File: config.mk
export PLATFORM = ihp-sg13g2
export DESIGN_NAME = alu_op_dispatcher_flat
export DESIGN_NICKNAME = d
export VERILOG_FILES = /design/src/rtl/alu_op_dispatcher_if.sv /design/src/rtl/alu_op_dispatcher.sv /design/src/flat_wrapper.sv
export SDC_FILE = /design/constraint.sdc
export NUM_CORES = 1
export LEC_CHECK = 0
export BUFFER_PORTS_ARGS = -buffer_cell sg13g2_buf_4
export CAP_MARGIN = 25
export CORE_AREA = 20 20 168 127
export DETAILED_ROUTE_END_ITERATION = 10
export DIE_AREA = 0 0 188 147
export PLACE_DENSITY = 0.88
export SLEW_MARGIN = 20
export SYNTH_ARGS = -nofsm -noshare
export SYNTH_HDL_FRONTEND = slang
export SYNTH_SLANG_ARGS = --single-unit
export TNS_END_PERCENT = 1
File: constraint.sdc
create_clock -name clk -period 2 [get_ports clk]
set_clock_uncertainty 0.05 [all_clocks]
set_input_delay 0.1 -clock clk [delete_from_list [all_inputs] [get_ports clk]]
set_output_delay 0.1 -clock clk [all_outputs]
set_load 0.05 [all_outputs]
File: src/rtl/alu_op_dispatcher_if.sv
// alu_op_dispatcher_if
// Command/result handshake bundle between an ALU command producer/consumer
// and alu_op_dispatcher.
//   in_valid / in_ready     : command handshake (producer -> dispatcher)
//   in_A, in_B, in_ALU_FUN  : command payload
//   out_valid / out_ready   : result handshake (dispatcher -> consumer)
//   out_result, out_err     : result payload
// Modports: master = producer/consumer side, slave = dispatcher side.
interface alu_op_dispatcher_if #(
  parameter int A_WIDTH = 16,
  parameter int B_WIDTH = 16
);
  localparam int R_W = A_WIDTH + B_WIDTH;

  logic               in_valid;
  logic               in_ready;
  logic [A_WIDTH-1:0] in_A;
  logic [B_WIDTH-1:0] in_B;
  logic [3:0]         in_ALU_FUN;
  logic               out_valid;
  logic               out_ready;
  logic [R_W-1:0]     out_result;
  logic               out_err;

  modport master (
    output in_valid, in_A, in_B, in_ALU_FUN, out_ready,
    input  in_ready, out_valid, out_result, out_err
  );

  modport slave (
    input  in_valid, in_A, in_B, in_ALU_FUN, out_ready,
    output in_ready, out_valid, out_result, out_err
  );
endinterface

File: src/rtl/alu_op_dispatcher.sv
// alu_op_dispatcher
// Control stage in front of four ALU execution units (arith, logic, cmp,
// shift). Accepts one command per handshake, pulses the selected unit's
// enable for one cycle, waits for that unit's Flag, captures its OUT and
// holds it on the result handshake until consumed.
// Ports:
//   clk, rst        : clock (rising edge), synchronous active-high reset
//   bus             : alu_op_dispatcher_if.slave command/result handshake
//   U_A, U_B, U_FUNC: latched operands / unit function, shared by all units
//   *_Enable        : one-cycle unit enables
//   *_OUT, *_Flag   : unit results and result-valid flags
//   busy            : high whenever a command is in flight (state != IDLE)
// Optional build macro: DISPATCH_TIMEOUT_EN -- bounds the WAIT state to
// TIMEOUT_CYCLES cycles and reports an expired wait through out_err.
module alu_op_dispatcher #(
  parameter int A_WIDTH        = 16,
  parameter int B_WIDTH        = 16,
  parameter int TIMEOUT_CYCLES = 8
) (
  input  logic                       clk,
  input  logic                       rst,
  alu_op_dispatcher_if.slave         bus,
  output logic [A_WIDTH-1:0]         U_A,
  output logic [B_WIDTH-1:0]         U_B,
  output logic [1:0]                 U_FUNC,
  output logic                       Arith_Enable,
  output logic                       Logic_Enable,
  output logic                       CMP_Enable,
  output logic                       Shift_Enable,
  input  logic [A_WIDTH+B_WIDTH-1:0] Arith_OUT,
  input  logic [A_WIDTH+B_WIDTH-1:0] Logic_OUT,
  input  logic [A_WIDTH+B_WIDTH-1:0] CMP_OUT,
  input  logic [A_WIDTH+B_WIDTH-1:0] Shift_OUT,
  input  logic                       Arith_Flag,
  input  logic                       Logic_Flag,
  input  logic                       CMP_Flag,
  input  logic                       Shift_Flag,
  output logic                       busy
);
  localparam int R_W = A_WIDTH + B_WIDTH;

  typedef enum logic [1:0] {IDLE, ISSUE, WAIT, DONE} state_t;

  state_t         state_q, state_d;
  logic [1:0]     sel_q;
  logic [3:0]     en_q;       // [0] arith, [1] logic, [2] cmp, [3] shift
  logic           vld_q;
  logic [R_W-1:0] result_q;
  logic           err_q;
  logic           sel_flag;
  logic [R_W-1:0] sel_out;
  logic           timeout_hit;

  // One-hot enable pattern for a unit select code.
  function automatic logic [3:0] unit_onehot(input logic [1:0] s);
    unit_onehot = 4'b0001 << s;
  endfunction

  // Only the latched unit's Flag/OUT are observed; the others are ignored.
  always_comb begin
    sel_flag = 1'b0;
    sel_out  = '0;
    case (sel_q)
      2'b00: begin sel_flag = Arith_Flag; sel_out = Arith_OUT; end
      2'b01: begin sel_flag = Logic_Flag; sel_out = Logic_OUT; end
      2'b10: begin sel_flag = CMP_Flag;   sel_out = CMP_OUT;   end
      default: begin sel_flag = Shift_Flag; sel_out = Shift_OUT; end
    endcase
  end

`ifdef DISPATCH_TIMEOUT_EN
  localparam int CNT_W = $clog2(TIMEOUT_CYCLES + 1);
  logic [CNT_W-1:0] wait_cnt_q;

  // Counter holds the number of WAIT cycles already elapsed, so the limit
  // is hit on the TIMEOUT_CYCLES-th WAIT cycle.
  assign timeout_hit = (state_q == WAIT) &&
                       (wait_cnt_q == CNT_W'(TIMEOUT_CYCLES - 1));

  always_ff @(posedge clk) begin
    if (rst) begin
      wait_cnt_q <= '0;
    end else if (state_q == ISSUE) begin
      wait_cnt_q <= '0;
    end else if (state_q == WAIT) begin
      wait_cnt_q <= wait_cnt_q + 1'b1;
    end
  end
`else
  // No counter in this build: WAIT never expires.
  assign timeout_hit = 1'b0 & (TIMEOUT_CYCLES == 0);
`endif

  // Next-state logic
  always_comb begin
    state_d = state_q;
    case (state_q)
      IDLE:    if (bus.in_valid) state_d = ISSUE;
      ISSUE:   state_d = WAIT;
      WAIT:    if (sel_flag || timeout_hit) state_d = DONE;
      DONE:    if (bus.out_ready) state_d = IDLE;
      default: state_d = IDLE;
    endcase
  end

  always_ff @(posedge clk) begin
    if (rst) state_q <= IDLE;
    else     state_q <= state_d;
  end

  // Command latch, enable pulse and result capture
  always_ff @(posedge clk) begin
    if (rst) begin
      U_A      <= '0;
      U_B      <= '0;
      U_FUNC   <= '0;
      sel_q    <= '0;
      en_q     <= '0;
      vld_q    <= 1'b0;
      result_q <= '0;
      err_q    <= 1'b0;
    end else begin
      en_q <= '0;
      if (state_q == IDLE && bus.in_valid) begin
        U_A    <= bus.in_A;
        U_B    <= bus.in_B;
        U_FUNC <= bus.in_ALU_FUN[1:0];
        sel_q  <= bus.in_ALU_FUN[3:2];
        // Enable rises together with the ISSUE state and drops after it.
        en_q   <= unit_onehot(bus.in_ALU_FUN[3:2]);
      end
      if (state_q == WAIT) begin
        // A Flag coinciding with the timeout takes priority.
        if (sel_flag) begin
          result_q <= sel_out;
          err_q    <= 1'b0;
          vld_q    <= 1'b1;
        end else if (timeout_hit) begin
          result_q <= '0;
          err_q    <= 1'b1;
          vld_q    <= 1'b1;
        end
      end
      if (state_q == DONE && bus.out_ready) begin
        vld_q <= 1'b0;
      end
    end
  end

  assign Arith_Enable   = en_q[0];
  assign Logic_Enable   = en_q[1];
  assign CMP_Enable     = en_q[2];
  assign Shift_Enable   = en_q[3];
  assign bus.in_ready   = (state_q == IDLE);
  assign bus.out_valid  = vld_q;
  assign bus.out_result = result_q;
  assign bus.out_err    = err_q;
  assign busy           = (state_q != IDLE);
endmodule

File: src/flat_wrapper.sv
// flat-port wrapper written by rule: the top's interface ports become plain ports
module alu_op_dispatcher_flat 
#(
  parameter int A_WIDTH        = 16,
  parameter int B_WIDTH        = 16,
  parameter int TIMEOUT_CYCLES = 8
)
  (clk, rst, U_A, U_B, U_FUNC, Arith_Enable, Logic_Enable, CMP_Enable, Shift_Enable, Arith_OUT, Logic_OUT, CMP_OUT, Shift_OUT, Arith_Flag, Logic_Flag, CMP_Flag, Shift_Flag, busy, bus_in_valid, bus_in_A, bus_in_B, bus_in_ALU_FUN, bus_out_ready, bus_in_ready, bus_out_valid, bus_out_result, bus_out_err);
  alu_op_dispatcher_if #(.A_WIDTH(A_WIDTH), .B_WIDTH(B_WIDTH)) bus_i ();
  input  logic clk;
  input  logic rst;
  output logic [A_WIDTH-1:0] U_A;
  output logic [B_WIDTH-1:0] U_B;
  output logic [1:0] U_FUNC;
  output logic Arith_Enable;
  output logic Logic_Enable;
  output logic CMP_Enable;
  output logic Shift_Enable;
  input  logic [A_WIDTH+B_WIDTH-1:0] Arith_OUT;
  input  logic [A_WIDTH+B_WIDTH-1:0] Logic_OUT;
  input  logic [A_WIDTH+B_WIDTH-1:0] CMP_OUT;
  input  logic [A_WIDTH+B_WIDTH-1:0] Shift_OUT;
  input  logic Arith_Flag;
  input  logic Logic_Flag;
  input  logic CMP_Flag;
  input  logic Shift_Flag;
  output logic busy;
  input wire logic [$bits(bus_i.in_valid)-1:0] bus_in_valid;
  input wire logic [$bits(bus_i.in_A)-1:0] bus_in_A;
  input wire logic [$bits(bus_i.in_B)-1:0] bus_in_B;
  input wire logic [$bits(bus_i.in_ALU_FUN)-1:0] bus_in_ALU_FUN;
  input wire logic [$bits(bus_i.out_ready)-1:0] bus_out_ready;
  output wire logic [$bits(bus_i.in_ready)-1:0] bus_in_ready;
  output wire logic [$bits(bus_i.out_valid)-1:0] bus_out_valid;
  output wire logic [$bits(bus_i.out_result)-1:0] bus_out_result;
  output wire logic [$bits(bus_i.out_err)-1:0] bus_out_err;
  assign bus_i.in_valid = bus_in_valid;
  assign bus_i.in_A = bus_in_A;
  assign bus_i.in_B = bus_in_B;
  assign bus_i.in_ALU_FUN = bus_in_ALU_FUN;
  assign bus_i.out_ready = bus_out_ready;
  assign bus_in_ready = bus_i.in_ready;
  assign bus_out_valid = bus_i.out_valid;
  assign bus_out_result = bus_i.out_result;
  assign bus_out_err = bus_i.out_err;
  alu_op_dispatcher #(.A_WIDTH(A_WIDTH), .B_WIDTH(B_WIDTH), .TIMEOUT_CYCLES(TIMEOUT_CYCLES)) u_core (.clk(clk), .rst(rst), .bus(bus_i), .U_A(U_A), .U_B(U_B), .U_FUNC(U_FUNC), .Arith_Enable(Arith_Enable), .Logic_Enable(Logic_Enable), .CMP_Enable(CMP_Enable), .Shift_Enable(Shift_Enable), .Arith_OUT(Arith_OUT), .Logic_OUT(Logic_OUT), .CMP_OUT(CMP_OUT), .Shift_OUT(Shift_OUT), .Arith_Flag(Arith_Flag), .Logic_Flag(Logic_Flag), .CMP_Flag(CMP_Flag), .Shift_Flag(Shift_Flag), .busy(busy));
endmodule
==> flow_metrics.env, run 1 <==
export IMPL_fin_setup_tns_ns=0
export IMPL_io_buffers=244
export IMPL_reg2reg_from="u_core.state_q[1]"
export IMPL_max_cap_violations=0
export IMPL_total_power_mw=4.82
export IMPL_worstMarginPinSlew_ns=0.375
export IMPL_ff2ff_path_depth=7
export IMPL_mostFrequentLayoutCell="buf_4"
export IMPL_insertion_delay_ns=0.29
export IMPL_cts_setup_buffers=0
export IMPL_start_util_pct=52.0
export IMPL_yosys_area_top_type="dfrbpq_1"
export IMPL_syn2layout_area_growth_pct=69.8
export IMPL_drt_wl_total_mm=26.0
export IMPL_path_clk_slew_ns=0.03
export IMPL_grt_overflow=0
export IMPL_syn_area_mm2=0.00784
export IMPL_status="finished with violations"
export IMPL_fmax_mhz=618
export IMPL_finalMaxSlewViolations=0
export IMPL_multiInputGateArea_mm2=0.00344
export IMPL_fillCellCount=444
export IMPL_ys_flop_type="dfrbpq_1"
export IMPL_hold_ws_ns=0.0304
export IMPL_ys_warnings_count=1
export IMPL_cts_buffers=17
export IMPL_diodes=0
export IMPL_detail_route_wl_per_cell_um=32.1
export IMPL_hp_class="input port to register"
export IMPL_final_cell_mix="buf_4, dfrbpq_1, tiehi, nand3_1, a21oi_1"
export IMPL_dieWidth_um=188
export IMPL_relSlewSlack_pct=85.0
export IMPL_cts_tree="done"
export IMPL_first_pass_iters=4
export IMPL_crit_fanout=8
export IMPL_violations="max-fanout violations"
export IMPL_crit_start="u_core.state_q[1]"
export IMPL_cts_max_level=4
export IMPL_via_per_inst=5.72
export IMPL_core_area_mm2=0.0151
export IMPL_grt_usage_pct=12.7
export IMPL_cp_end_kind="register"
export IMPL_p_leak_nw=265
export IMPL_vias=4637
export IMPL_min_path_cells=4
export IMPL_finalHoldViolCount=0
export IMPL_cts_resized=0
export IMPL_worst_setup_path_type="register to register"
export IMPL_arrival_ns=1.74
export IMPL_syn_avg_cell_area_um2=18.8
export IMPL_fp_dieH_um=147
export IMPL_holdBufCountCts=42
export IMPL_clock_sinks=75
export IMPL_layout_nets=980
export IMPL_clock_root_buffer="buf_8"
export IMPL_setup_violations=0
export IMPL_rows=27
export IMPL_drtIter0Drc=328
export IMPL_ios=246
export IMPL_worst_setup_path_start_kind="register"
export IMPL_grt_pass1_vias=4871
export IMPL_required_ns=2.12
export IMPL_place_congestion=0.639
export IMPL_synth_seq_cells=75
export IMPL_synth_cell_types=23
export IMPL_p_per_area_mw_per_mm2=362
export IMPL_period_share_pct=81.0
export IMPL_drcViolationCount=0
export IMPL_cts_buffer_depth=2
export IMPL_ys_seq_area_share_pct=46.8
export IMPL_synthCells=417
export IMPL_tap_cells=0
export IMPL_grt_antenna_before_repair=0
export IMPL_dp_hpwl_mm=20.0
export IMPL_grt_pass1_wl_mm=38.8
export IMPL_regArea_mm2=0.00367
export IMPL_finalCriticalPeriod_ns=1.62
export IMPL_netlist_top_cells_area="dfrbpq_1, mux4_1, nand3_1, a21oi_1, a21o_1"
export IMPL_drv_fanout=1
export IMPL_synth_top_area_share_pct=46.8
export IMPL_dieArea_mm2=0.0276
export IMPL_hold_start="bus_out_ready"
export IMPL_drive_gt1_share_pct=34.2
export IMPL_ir_worst_vdd_v=0.00565
export IMPL_ant_nets=0
export IMPL_grt_max_degree=17
export IMPL_grt_setup_unrepaired="false"
## synth_stat cells, types with 2 or more instances
cell / count
dfrbpq_1: 75
nand3_1: 68
a21oi_1: 61
inv_1: 37
o21ai_1: 36
mux4_1: 33
a21o_1: 32
buf_1: 25
buf_2: 13
a21oi_2: 10
buf_8: 7
nor4_1: 4
buf_4: 3
nand2_1: 3
nor3_1: 2
## power by group
group	total [mW]	internal [mW]	switching, mW
Clock	1.71	1.20	0.509
Sequential	2.18	2.14	0.0383
Combinational	0.926	0.461	0.466
Total	4.82	3.80	1.01
## flip-flops by register name, indices dropped and copies added (netlist names)
| signal | count |
|---|---|
| u_core.en_q | 4 |
| u_core.U_FUNC | 2 |
| u_core.bus.out_result | 32 |
| u_core.state_q | 2 |
| u_core.sel_q | 2 |
| u_core.U_A | 16 |
| u_core.U_B | 16 |
| u_core.bus.out_valid | 1 |
## metrics by stage
| step | instance area (µm²) | setup slack [ns] | std cells | util (%) |
|---|---|---|---|---|
| CTS | 13300 | 0.387 | 811 | 88.3 |
| floorplan | 8380 | 0.971 | 491 | - |
| finish | 13300 | 0.381 | 811 | 88.3 |
| global placement | 11900 | 0.607 | 747 | 78.6 |
| detailed placement | 11900 | 0.551 | 747 | 78.6 |
| global route | 13300 | 0.229 | 811 | 88.3 |
## routing by layer
metal | wire (µm) | GRT usage [%] | up-vias
Metal5 | 0 | 0 | -
Metal4 | 978 | 0.410 | 0
Metal3 | 10200 | 17.3 | 140
Metal2 | 14900 | 35.3 | 2191
Metal1 | - | - | 2306
## area by class of cell
class | instances | share of cell area, %
Clock buffer | 17 | 5.63
Multi-Input combinational cell | 254 | 25.8
Clock inverter | 5 | 0.204
Timing Repair Buffer | 346 | 35.1
Inverter | 38 | 1.57
Tie cell | 76 | 4.14
Sequential cell | 75 | 27.6
## worst max-delay path, stage by stage (launching register included)
cell and delay [ns]:
dfrbpq_1 0.20, or2_1 0.19, inv_2 0.11, buf_1 0.19
buf_1 0.21, nand3_1 0.12, a21oi_1 0.07, dlygate4sd3_1 0.36
## path summary, 6_finish.rpt
| check | to | slack [ns] |
|---|---|---|
| setup / recovery | u_core.sel_q[1] | 0.38 |
| hold / removal | u_core.state_q[0] | 0.03 |
| setup reg to reg | u_core.sel_q[1] | 0.38 |
| hold reg to reg | u_core.U_A[7] | 0.26 |
## logic make-up after synthesis
logic type	synth area share (%)
and+or+nand+nor	9.41
other	0.185
muxes	16.0
buffers and inverters	9.14
DFF	46.8
AOI/OAI and AO/OA	18.4
Power figures use the tool's default switching activity.
==> run 2: changes to the inputs <==
--- a/config.mk
+++ b/config.mk
@@ -5,12 +5,13 @@
 export SDC_FILE = /design/constraint.sdc
 export NUM_CORES = 1
 export LEC_CHECK = 0
+export ABC_AREA = 1
 export BUFFER_PORTS_ARGS = -buffer_cell sg13g2_buf_4
 export CAP_MARGIN = 25
-export CORE_AREA = 20 20 168 127
+export CORE_AREA = 20 20 188 141
 export DETAILED_ROUTE_END_ITERATION = 10
-export DIE_AREA = 0 0 188 147
-export PLACE_DENSITY = 0.88
+export DIE_AREA = 0 0 208 161
+export PLACE_DENSITY = 0.77
 export SLEW_MARGIN = 20
 export SYNTH_ARGS = -nofsm -noshare
 export SYNTH_HDL_FRONTEND = slang
==> constraint.sdc (replaced) <==
create_clock -name clk -period 1.4 [get_ports clk]
set_clock_uncertainty 0.05 [all_clocks]
set_input_delay 0.07 -clock clk [delete_from_list [all_inputs] [get_ports clk]]
set_output_delay 0.07 -clock clk [all_outputs]
set_load 0.05 [all_outputs]
==> run 2 against run 1 <==
The run still ends with max-fanout violations unresolved; final area rose by 6.8%; utilization fell by 16 points; via count rose by 18%; clock power rose by 42%; first-iteration DRC count fell by 28%; count of clock-buffer cells in the layout did not move; combinational power rose by 110%; synthesized cell count rose by 50%; sequential share of layout area fell by 1.7 points; critical endpoint is now u_core.bus.out_result[6]; highest routed layer is now Metal5.
==> flow_metrics.env, run 2 <==
export IMPL_ios=246
export IMPL_reg2reg_from="u_core.sel_q[0]"
export IMPL_place_inst=971
export IMPL_synth_cell_types=23
export IMPL_netlist_top_cells_area="dfrbpq_1, nand3_1, nand2_1, nand2b_2, nor2b_2"
export IMPL_drv_fanout=1
export IMPL_p_per_area_mw_per_mm2=537
export IMPL_yosys_area_top_type="dfrbpq_1"
export IMPL_via_per_inst=5.28
export IMPL_clock_sinks=75
export IMPL_diodes=0
export IMPL_grt_usage_pct=11.0
export IMPL_violations="max-fanout violations"
export IMPL_largest_reg_flops=32
export IMPL_fmax_mhz=784
export IMPL_fin_area_mm2=0.0142
export IMPL_cts_buffers=17
export IMPL_cts_tree="done"
export IMPL_ff2ff_path_depth=10
export IMPL_relSlewSlack_pct=91.9
export IMPL_grt_pass1_vias=5724
export IMPL_finalMaxSlewViolations=0
export IMPL_rows=31
export IMPL_fp_dieH_um=161
export IMPL_start_util_pct=43.7
export IMPL_period_share_pct=91.1
export IMPL_syn_area_mm2=0.00859
export IMPL_max_cap_violations=0
export IMPL_dp_hpwl_mm=22.2
export IMPL_required_ns=1.53
export IMPL_grt_max_degree=17
export IMPL_min_path_cells=7
export IMPL_drcViolationCount=0
export IMPL_synth_top_area_share_pct=42.8
export IMPL_tap_cells=0
export IMPL_status="finished with violations"
export IMPL_finalHoldViolCount=0
export IMPL_vias=5452
export IMPL_yosysMostFrequentCell="nand3_1"
export IMPL_crit_fanout=8
export IMPL_fillCellCount=905
export IMPL_reg2reg_slack_ns=0.13
export IMPL_pre_cts_slack_ns=0.0482
export IMPL_detail_route_wl_per_cell_um=26.3
export IMPL_ys_flop_type="dfrbpq_1"
export IMPL_syn2layout_area_growth_pct=65.7
export IMPL_hold_start="Arith_OUT[1]"
export IMPL_io_buffers=244
export IMPL_path_clk_slew_ns=0.03
export IMPL_synth_seq_cells=75
export IMPL_cts_setup_buffers=0
export IMPL_dieArea_mm2=0.0335
export IMPL_ys_warnings_count=1
export IMPL_place_congestion=0.600
export IMPL_dieWidth_um=208
export IMPL_final_cell_mix="buf_4, nand3_1, nand2_1, tiehi, dfrbpq_1"
export IMPL_first_pass_iters=4
export IMPL_drtIter0Drc=237
export IMPL_finalCriticalPeriod_ns=1.27
export IMPL_cts_max_level=4
export IMPL_grt_pass1_wl_mm=41.5
export IMPL_worstMarginPinSlew_ns=0.204
export IMPL_cp_end_kind="register"
export IMPL_worst_setup_path_start_kind="register"
export IMPL_fin_ws_ns=0.125
export IMPL_grt_overflow=0
export IMPL_insertion_delay_ns=0.29
export IMPL_holdPathEnd="u_core.bus.out_result[1]"
export IMPL_ant_nets=0
export IMPL_drive_gt1_share_pct=34.1
export IMPL_core_area_mm2=0.0196
export IMPL_arrival_ns=1.40
export IMPL_ys_seq_area_share_pct=42.8
export IMPL_dpl_cell_area_mm2=0.0128
export IMPL_p_leak_nw=476
export IMPL_cts_buffer_depth=2
export IMPL_finalNonFillerCells=1032
export IMPL_synthCells=625
export IMPL_ir_worst_vdd_v=0.0260
export IMPL_drt_wl_total_mm=27.2
export IMPL_crit_start="u_core.sel_q[0]"
export IMPL_clock_root_buffer="buf_8"
export IMPL_timing_rr_end="u_core.bus.out_result[6]"
export IMPL_setup_violations=0
export IMPL_synth_top_cells_by_count="nand3_1, nand2_1, dfrbpq_1"
export IMPL_grt_antenna_before_repair=0
export IMPL_syn_avg_cell_area_um2=13.7
export IMPL_layout_nets=1201
export IMPL_mostFrequentLayoutCell="buf_4"
export IMPL_hp_class="input port to register"
export IMPL_worst_setup_path_type="register to register"
-- run 2: cell types whose count changed after synthesis, sizes merged, moves of 6 or more --
cell and delta:
mux4 -33, nor2 +40, a21o -32, nand2 +132
nand2b +32, inv +6, nand3 +64, nor2b +34
a21oi -34
-- run 2: how the worst max path moves through the flow --
stage | end | slack, ns | depth (start not counted)
after global routing | u_core.bus.out_result[6] | -0.00002 | 10
after detailed placement | u_core.bus.out_result[27] | 0.05 | 10
final | u_core.bus.out_result[6] | 0.13 | 10
after CTS | u_core.bus.out_result[27] | 0.03 | 10
after global placement | u_core.bus.out_result[6] | 0.08 | 10
after floorplan | u_core.U_A[10] | 0.1 | 7
-- run 2: logic make-up after synthesis --
family / synth area share, %
AOI/OAI and AO/OA: 7.71
DFF: 42.8
and+or+nand+nor: 40.0
other: 0.169
buffers and inverters: 9.32
-- run 2: per-stage QoR --
stage	total power, mW	util (%)	hold slack (ns)	setup TNS (ns)
final	7.64	72.5	0.115	0
after global routing	7.91	72.5	0.109	-0.0000238
after CTS	7.65	72.5	0.0857	0
after detailed placement	5.14	65.3	0.162	0
after global placement	5.10	65.3	0.162	0
after floorplan	4.37	-	0.0759	0
-- run 2: layout make-up --
class | count | area, µm² | share of cell area [%]
repair buffers | 363 | 4860 | 34.1
multi-input cells | 452 | 4100 | 28.8
flip-flops and latches | 75 | 3680 | 25.8
clock buffers | 17 | 749 | 5.27
tie cells | 76 | 552 | 3.88
inverters | 44 | 265 | 1.86
clock inverters | 5 | 27.2 | 0.191
-- run 2: worst max-delay path, stage by stage, from the launching register on --
cell and delay (ns):
dfrbpq_2 0.25, buf_2 0.15, nor2_2 0.06, buf_1 0.14
buf_2 0.15, nand2_1 0.05, nand2_1 0.05, nor2_1 0.07
nand3_1 0.10, nand2_1 0.06, nor2b_2 0.03
-- run 2: power breakdown --
group	internal [mW]	switching [mW]
Clock	1.72	0.716
Sequential	3.19	0.0989
Combinational	0.884	1.04
-- run 2: metal layers --
layer,routed length [µm],up-vias,GRT usage (%)
Metal5,25,-,0
Metal4,805,2,0.528
Metal3,10900,165,15.8
Metal2,15400,2477,29.0
Metal1,-,2808,-
-- run 2: what timing repair did --
action | in CTS | in global routing
hold buffers | 39 | 0
endpoints found under the hold margin | 43 | 0
setup endpoints to repair | 0 | 29
resized for setup | 0 | 3
==> run 3: changes to the inputs <==
--- a/config.mk
+++ b/config.mk
@@ -8,10 +8,10 @@
 export ABC_AREA = 1
 export BUFFER_PORTS_ARGS = -buffer_cell sg13g2_buf_4
 export CAP_MARGIN = 25
-export CORE_AREA = 20 20 188 141
+export CORE_AREA = 20 20 180 135
 export DETAILED_ROUTE_END_ITERATION = 10
-export DIE_AREA = 0 0 208 161
-export PLACE_DENSITY = 0.77
+export DIE_AREA = 0 0 200 155
+export PLACE_DENSITY = 0.81
 export SLEW_MARGIN = 20
 export SYNTH_ARGS = -nofsm -noshare
 export SYNTH_HDL_FRONTEND = slang
==> constraint.sdc (replaced) <==
create_clock -name clk -period 1.3 [get_ports clk]
set_clock_uncertainty 0.05 [all_clocks]
set_input_delay 0.065 -clock clk [delete_from_list [all_inputs] [get_ports clk]]
set_output_delay 0.065 -clock clk [all_outputs]
set_load 0.05 [all_outputs]
==> run 3 against run 2 <==
The run still ends with max-fanout violations unresolved; setup slack worse by 0.028 ns; die area is 7.4% lower; non-clock buffer count is 16 higher; power is 8.8% higher; first-iteration DRC count is 59% higher; final area is 1.4% higher; flip-flop and latch count stayed put; global-route usage is 1.0 points higher; utilization is 9.9 points higher; maximum frequency is 5.9% higher; wire length is 1.2% higher; sequential share of layout area is 0.36 points lower; critical path type unchanged.
==> flow_metrics.env, run 3 (synthesized netlist as in run 2, its figures left out) <==
export IMPL_insertion_delay_ns=0.29
export IMPL_finalCriticalPeriod_ns=1.20
export IMPL_detail_route_wl_per_cell_um=26.2
export IMPL_required_ns=1.42
export IMPL_period_share_pct=92.6
export IMPL_reg2reg_from="u_core.sel_q[1]"
export IMPL_crit_start="u_core.sel_q[1]"
export IMPL_timing_rr_end="u_core.bus.out_result[15]"
export IMPL_grt_usage_pct=12.0
export IMPL_worst_setup_path_type="register to register"
export IMPL_worst_setup_path_start_kind="register"
export IMPL_cts_max_level=4
export IMPL_via_per_inst=5.22
export IMPL_fmax_mhz=831
export IMPL_rows=29
export IMPL_syn2layout_area_growth_pct=68.0
export IMPL_violations="max-fanout violations"
export IMPL_pre_cts_slack_ns=-0.0123
export IMPL_diodes=0
export IMPL_ff2ff_path_depth=9
export IMPL_ant_nets=0
export IMPL_drt_wl_total_mm=27.5
export IMPL_sw_frac_of_total_pct=24.5
export IMPL_hp_class="input port to register"
export IMPL_power_internal_mw=6.28
export IMPL_core_area_mm2=0.0175
export IMPL_cts_buffers=17
export IMPL_layout_nets=1217
export IMPL_drtIter0Drc=376
export IMPL_finalMaxSlewViolations=0
export IMPL_cts_buffer_depth=2
export IMPL_drv_fanout=1
export IMPL_arrival_ns=1.33
export IMPL_start_util_pct=49.0
export IMPL_finalNonFillerCells=1048
export IMPL_drive_gt1_share_pct=35.2
export IMPL_clock_root_buffer="buf_8"
export IMPL_place_congestion=0.595
export IMPL_drcViolationCount=0
export IMPL_grt_pass1_wl_mm=41.8
export IMPL_dp_hpwl_mm=21.5
export IMPL_grt_overflow=0
export IMPL_fin_ws_ns=0.0967
export IMPL_ir_worst_vdd_v=0.00717
export IMPL_vias=5466
export IMPL_clock_sinks=75
export IMPL_cp_endpoint="u_core.bus.out_result[15]"
export IMPL_dieArea_mm2=0.0310
export IMPL_reg2reg_slack_ns=0.1
export IMPL_finalHoldViolCount=0
export IMPL_final_cell_mix="buf_4, nand3_1, nand2_1, tiehi, dfrbpq_1"
export IMPL_cts_tree="done"
export IMPL_dieWidth_um=200
export IMPL_clock_power_share_pct=31.9
export IMPL_max_cap_violations=0
export IMPL_grt_pass1_vias=5736
export IMPL_grt_antenna_before_repair=0
export IMPL_grt_max_degree=17
export IMPL_io_buffers=244
export IMPL_cp_end_kind="register"
export IMPL_p_sw_mw=2.03
export IMPL_p_leak_nw=348
export IMPL_crit_fanout=8
export IMPL_mostFrequentLayoutCell="buf_4"
export IMPL_path_clk_slew_ns=0.03
export IMPL_fp_dieH_um=155
export IMPL_total_power_mw=8.31
export IMPL_p_per_area_mw_per_mm2=576
export IMPL_status="finished with violations"
export IMPL_setup_violations=0
export IMPL_ios=246
export IMPL_place_inst=984
export IMPL_grt_setup_unrepaired="false"
export IMPL_largest_reg_flops=32
export IMPL_pwr_share_comb_pct=25.6
export IMPL_relSlewSlack_pct=91.6
export IMPL_first_pass_iters=5
export IMPL_pwr_share_seq_pct=42.5
export IMPL_worstMarginPinSlew_ns=0.211
export IMPL_fin_util_pct=82.3
export IMPL_tap_cells=0
[run 3: through the flow]
step                hold slack [ns]  area [µm²]  setup TNS, ns
global route                  0.109       14400              0
floorplan                    0.0709        9130              0
CTS                          0.0823       14400              0
detailed placement            0.157       13000        -0.0123
finish                        0.112       14400              0
global placement              0.154       13000              0
[run 3: what timing repair did]
action / CTS / global route
resized for setup: 2 / 6
hold buffers: 39 / 0
endpoints found under the setup margin: 3 / 9
pin swaps: 0 / 1
setup buffers: 0 / 3
endpoints found under the hold margin: 43 / 0
[run 3: worst min-delay path by stage]
stage	slack (ns)	start	depth (start not counted)	to
global placement	0.15	bus_in_ALU_FUN[2]	2	u_core.en_q[2]
detailed placement	0.16	bus_in_ALU_FUN[2]	2	u_core.en_q[2]
CTS	0.08	Arith_OUT[28]	7	u_core.bus.out_result[28]
finish	0.11	Arith_OUT[20]	7	u_core.bus.out_result[20]
floorplan	0.07	bus_in_ALU_FUN[2]	1	u_core.en_q[2]
global route	0.11	Arith_OUT[28]	7	u_core.bus.out_result[28]
[run 3: power groups by stage]
| stage | clock network (mW) | registers (mW) | logic (mW) |
|---|---|---|---|
| 2_1_floorplan | 0 | 3.87 | 0.844 |
| 3_3_place_gp | 0 | 3.55 | 1.97 |
| 3_5_place_dp | 0 | 3.55 | 2.00 |
| 4_1_cts | 2.66 | 3.53 | 2.09 |
| 5_1_grt | 2.77 | 3.55 | 2.29 |
| 6_report | 2.65 | 3.54 | 2.13 |
[run 3: routing by layer]
layer | up-vias | routed length [µm] | GRT usage (%)
Metal4 | 2 | 1320 | 0.892
Metal2 | 2452 | 14900 | 31.2
Metal1 | 2851 | - | -
Metal3 | 161 | 11200 | 17.5
Metal5 | - | 32 | 0
[run 3: area by class of cell]
type / count / area, µm²
Clock buffer: 17 / 749
Clock inverter: 5 / 27.2
Fill cell: 675 / 3090
Inverter: 44 / 267
Multi-Input combinational cell: 452 / 4100
Sequential cell: 75 / 3680
Tie cell: 76 / 552
Timing Repair Buffer: 379 / 5060
[run 3: worst max-delay path, cell delays in order, from the launching register on]
cell      delay, ns
dfrbpq_2       0.26
inv_8          0.05
buf_1          0.13
buf_1          0.17
nand3_1        0.07
nand2_1        0.05
nor2_1         0.08
nand3_1        0.13
nand2_1        0.07
nor2b_2        0.03
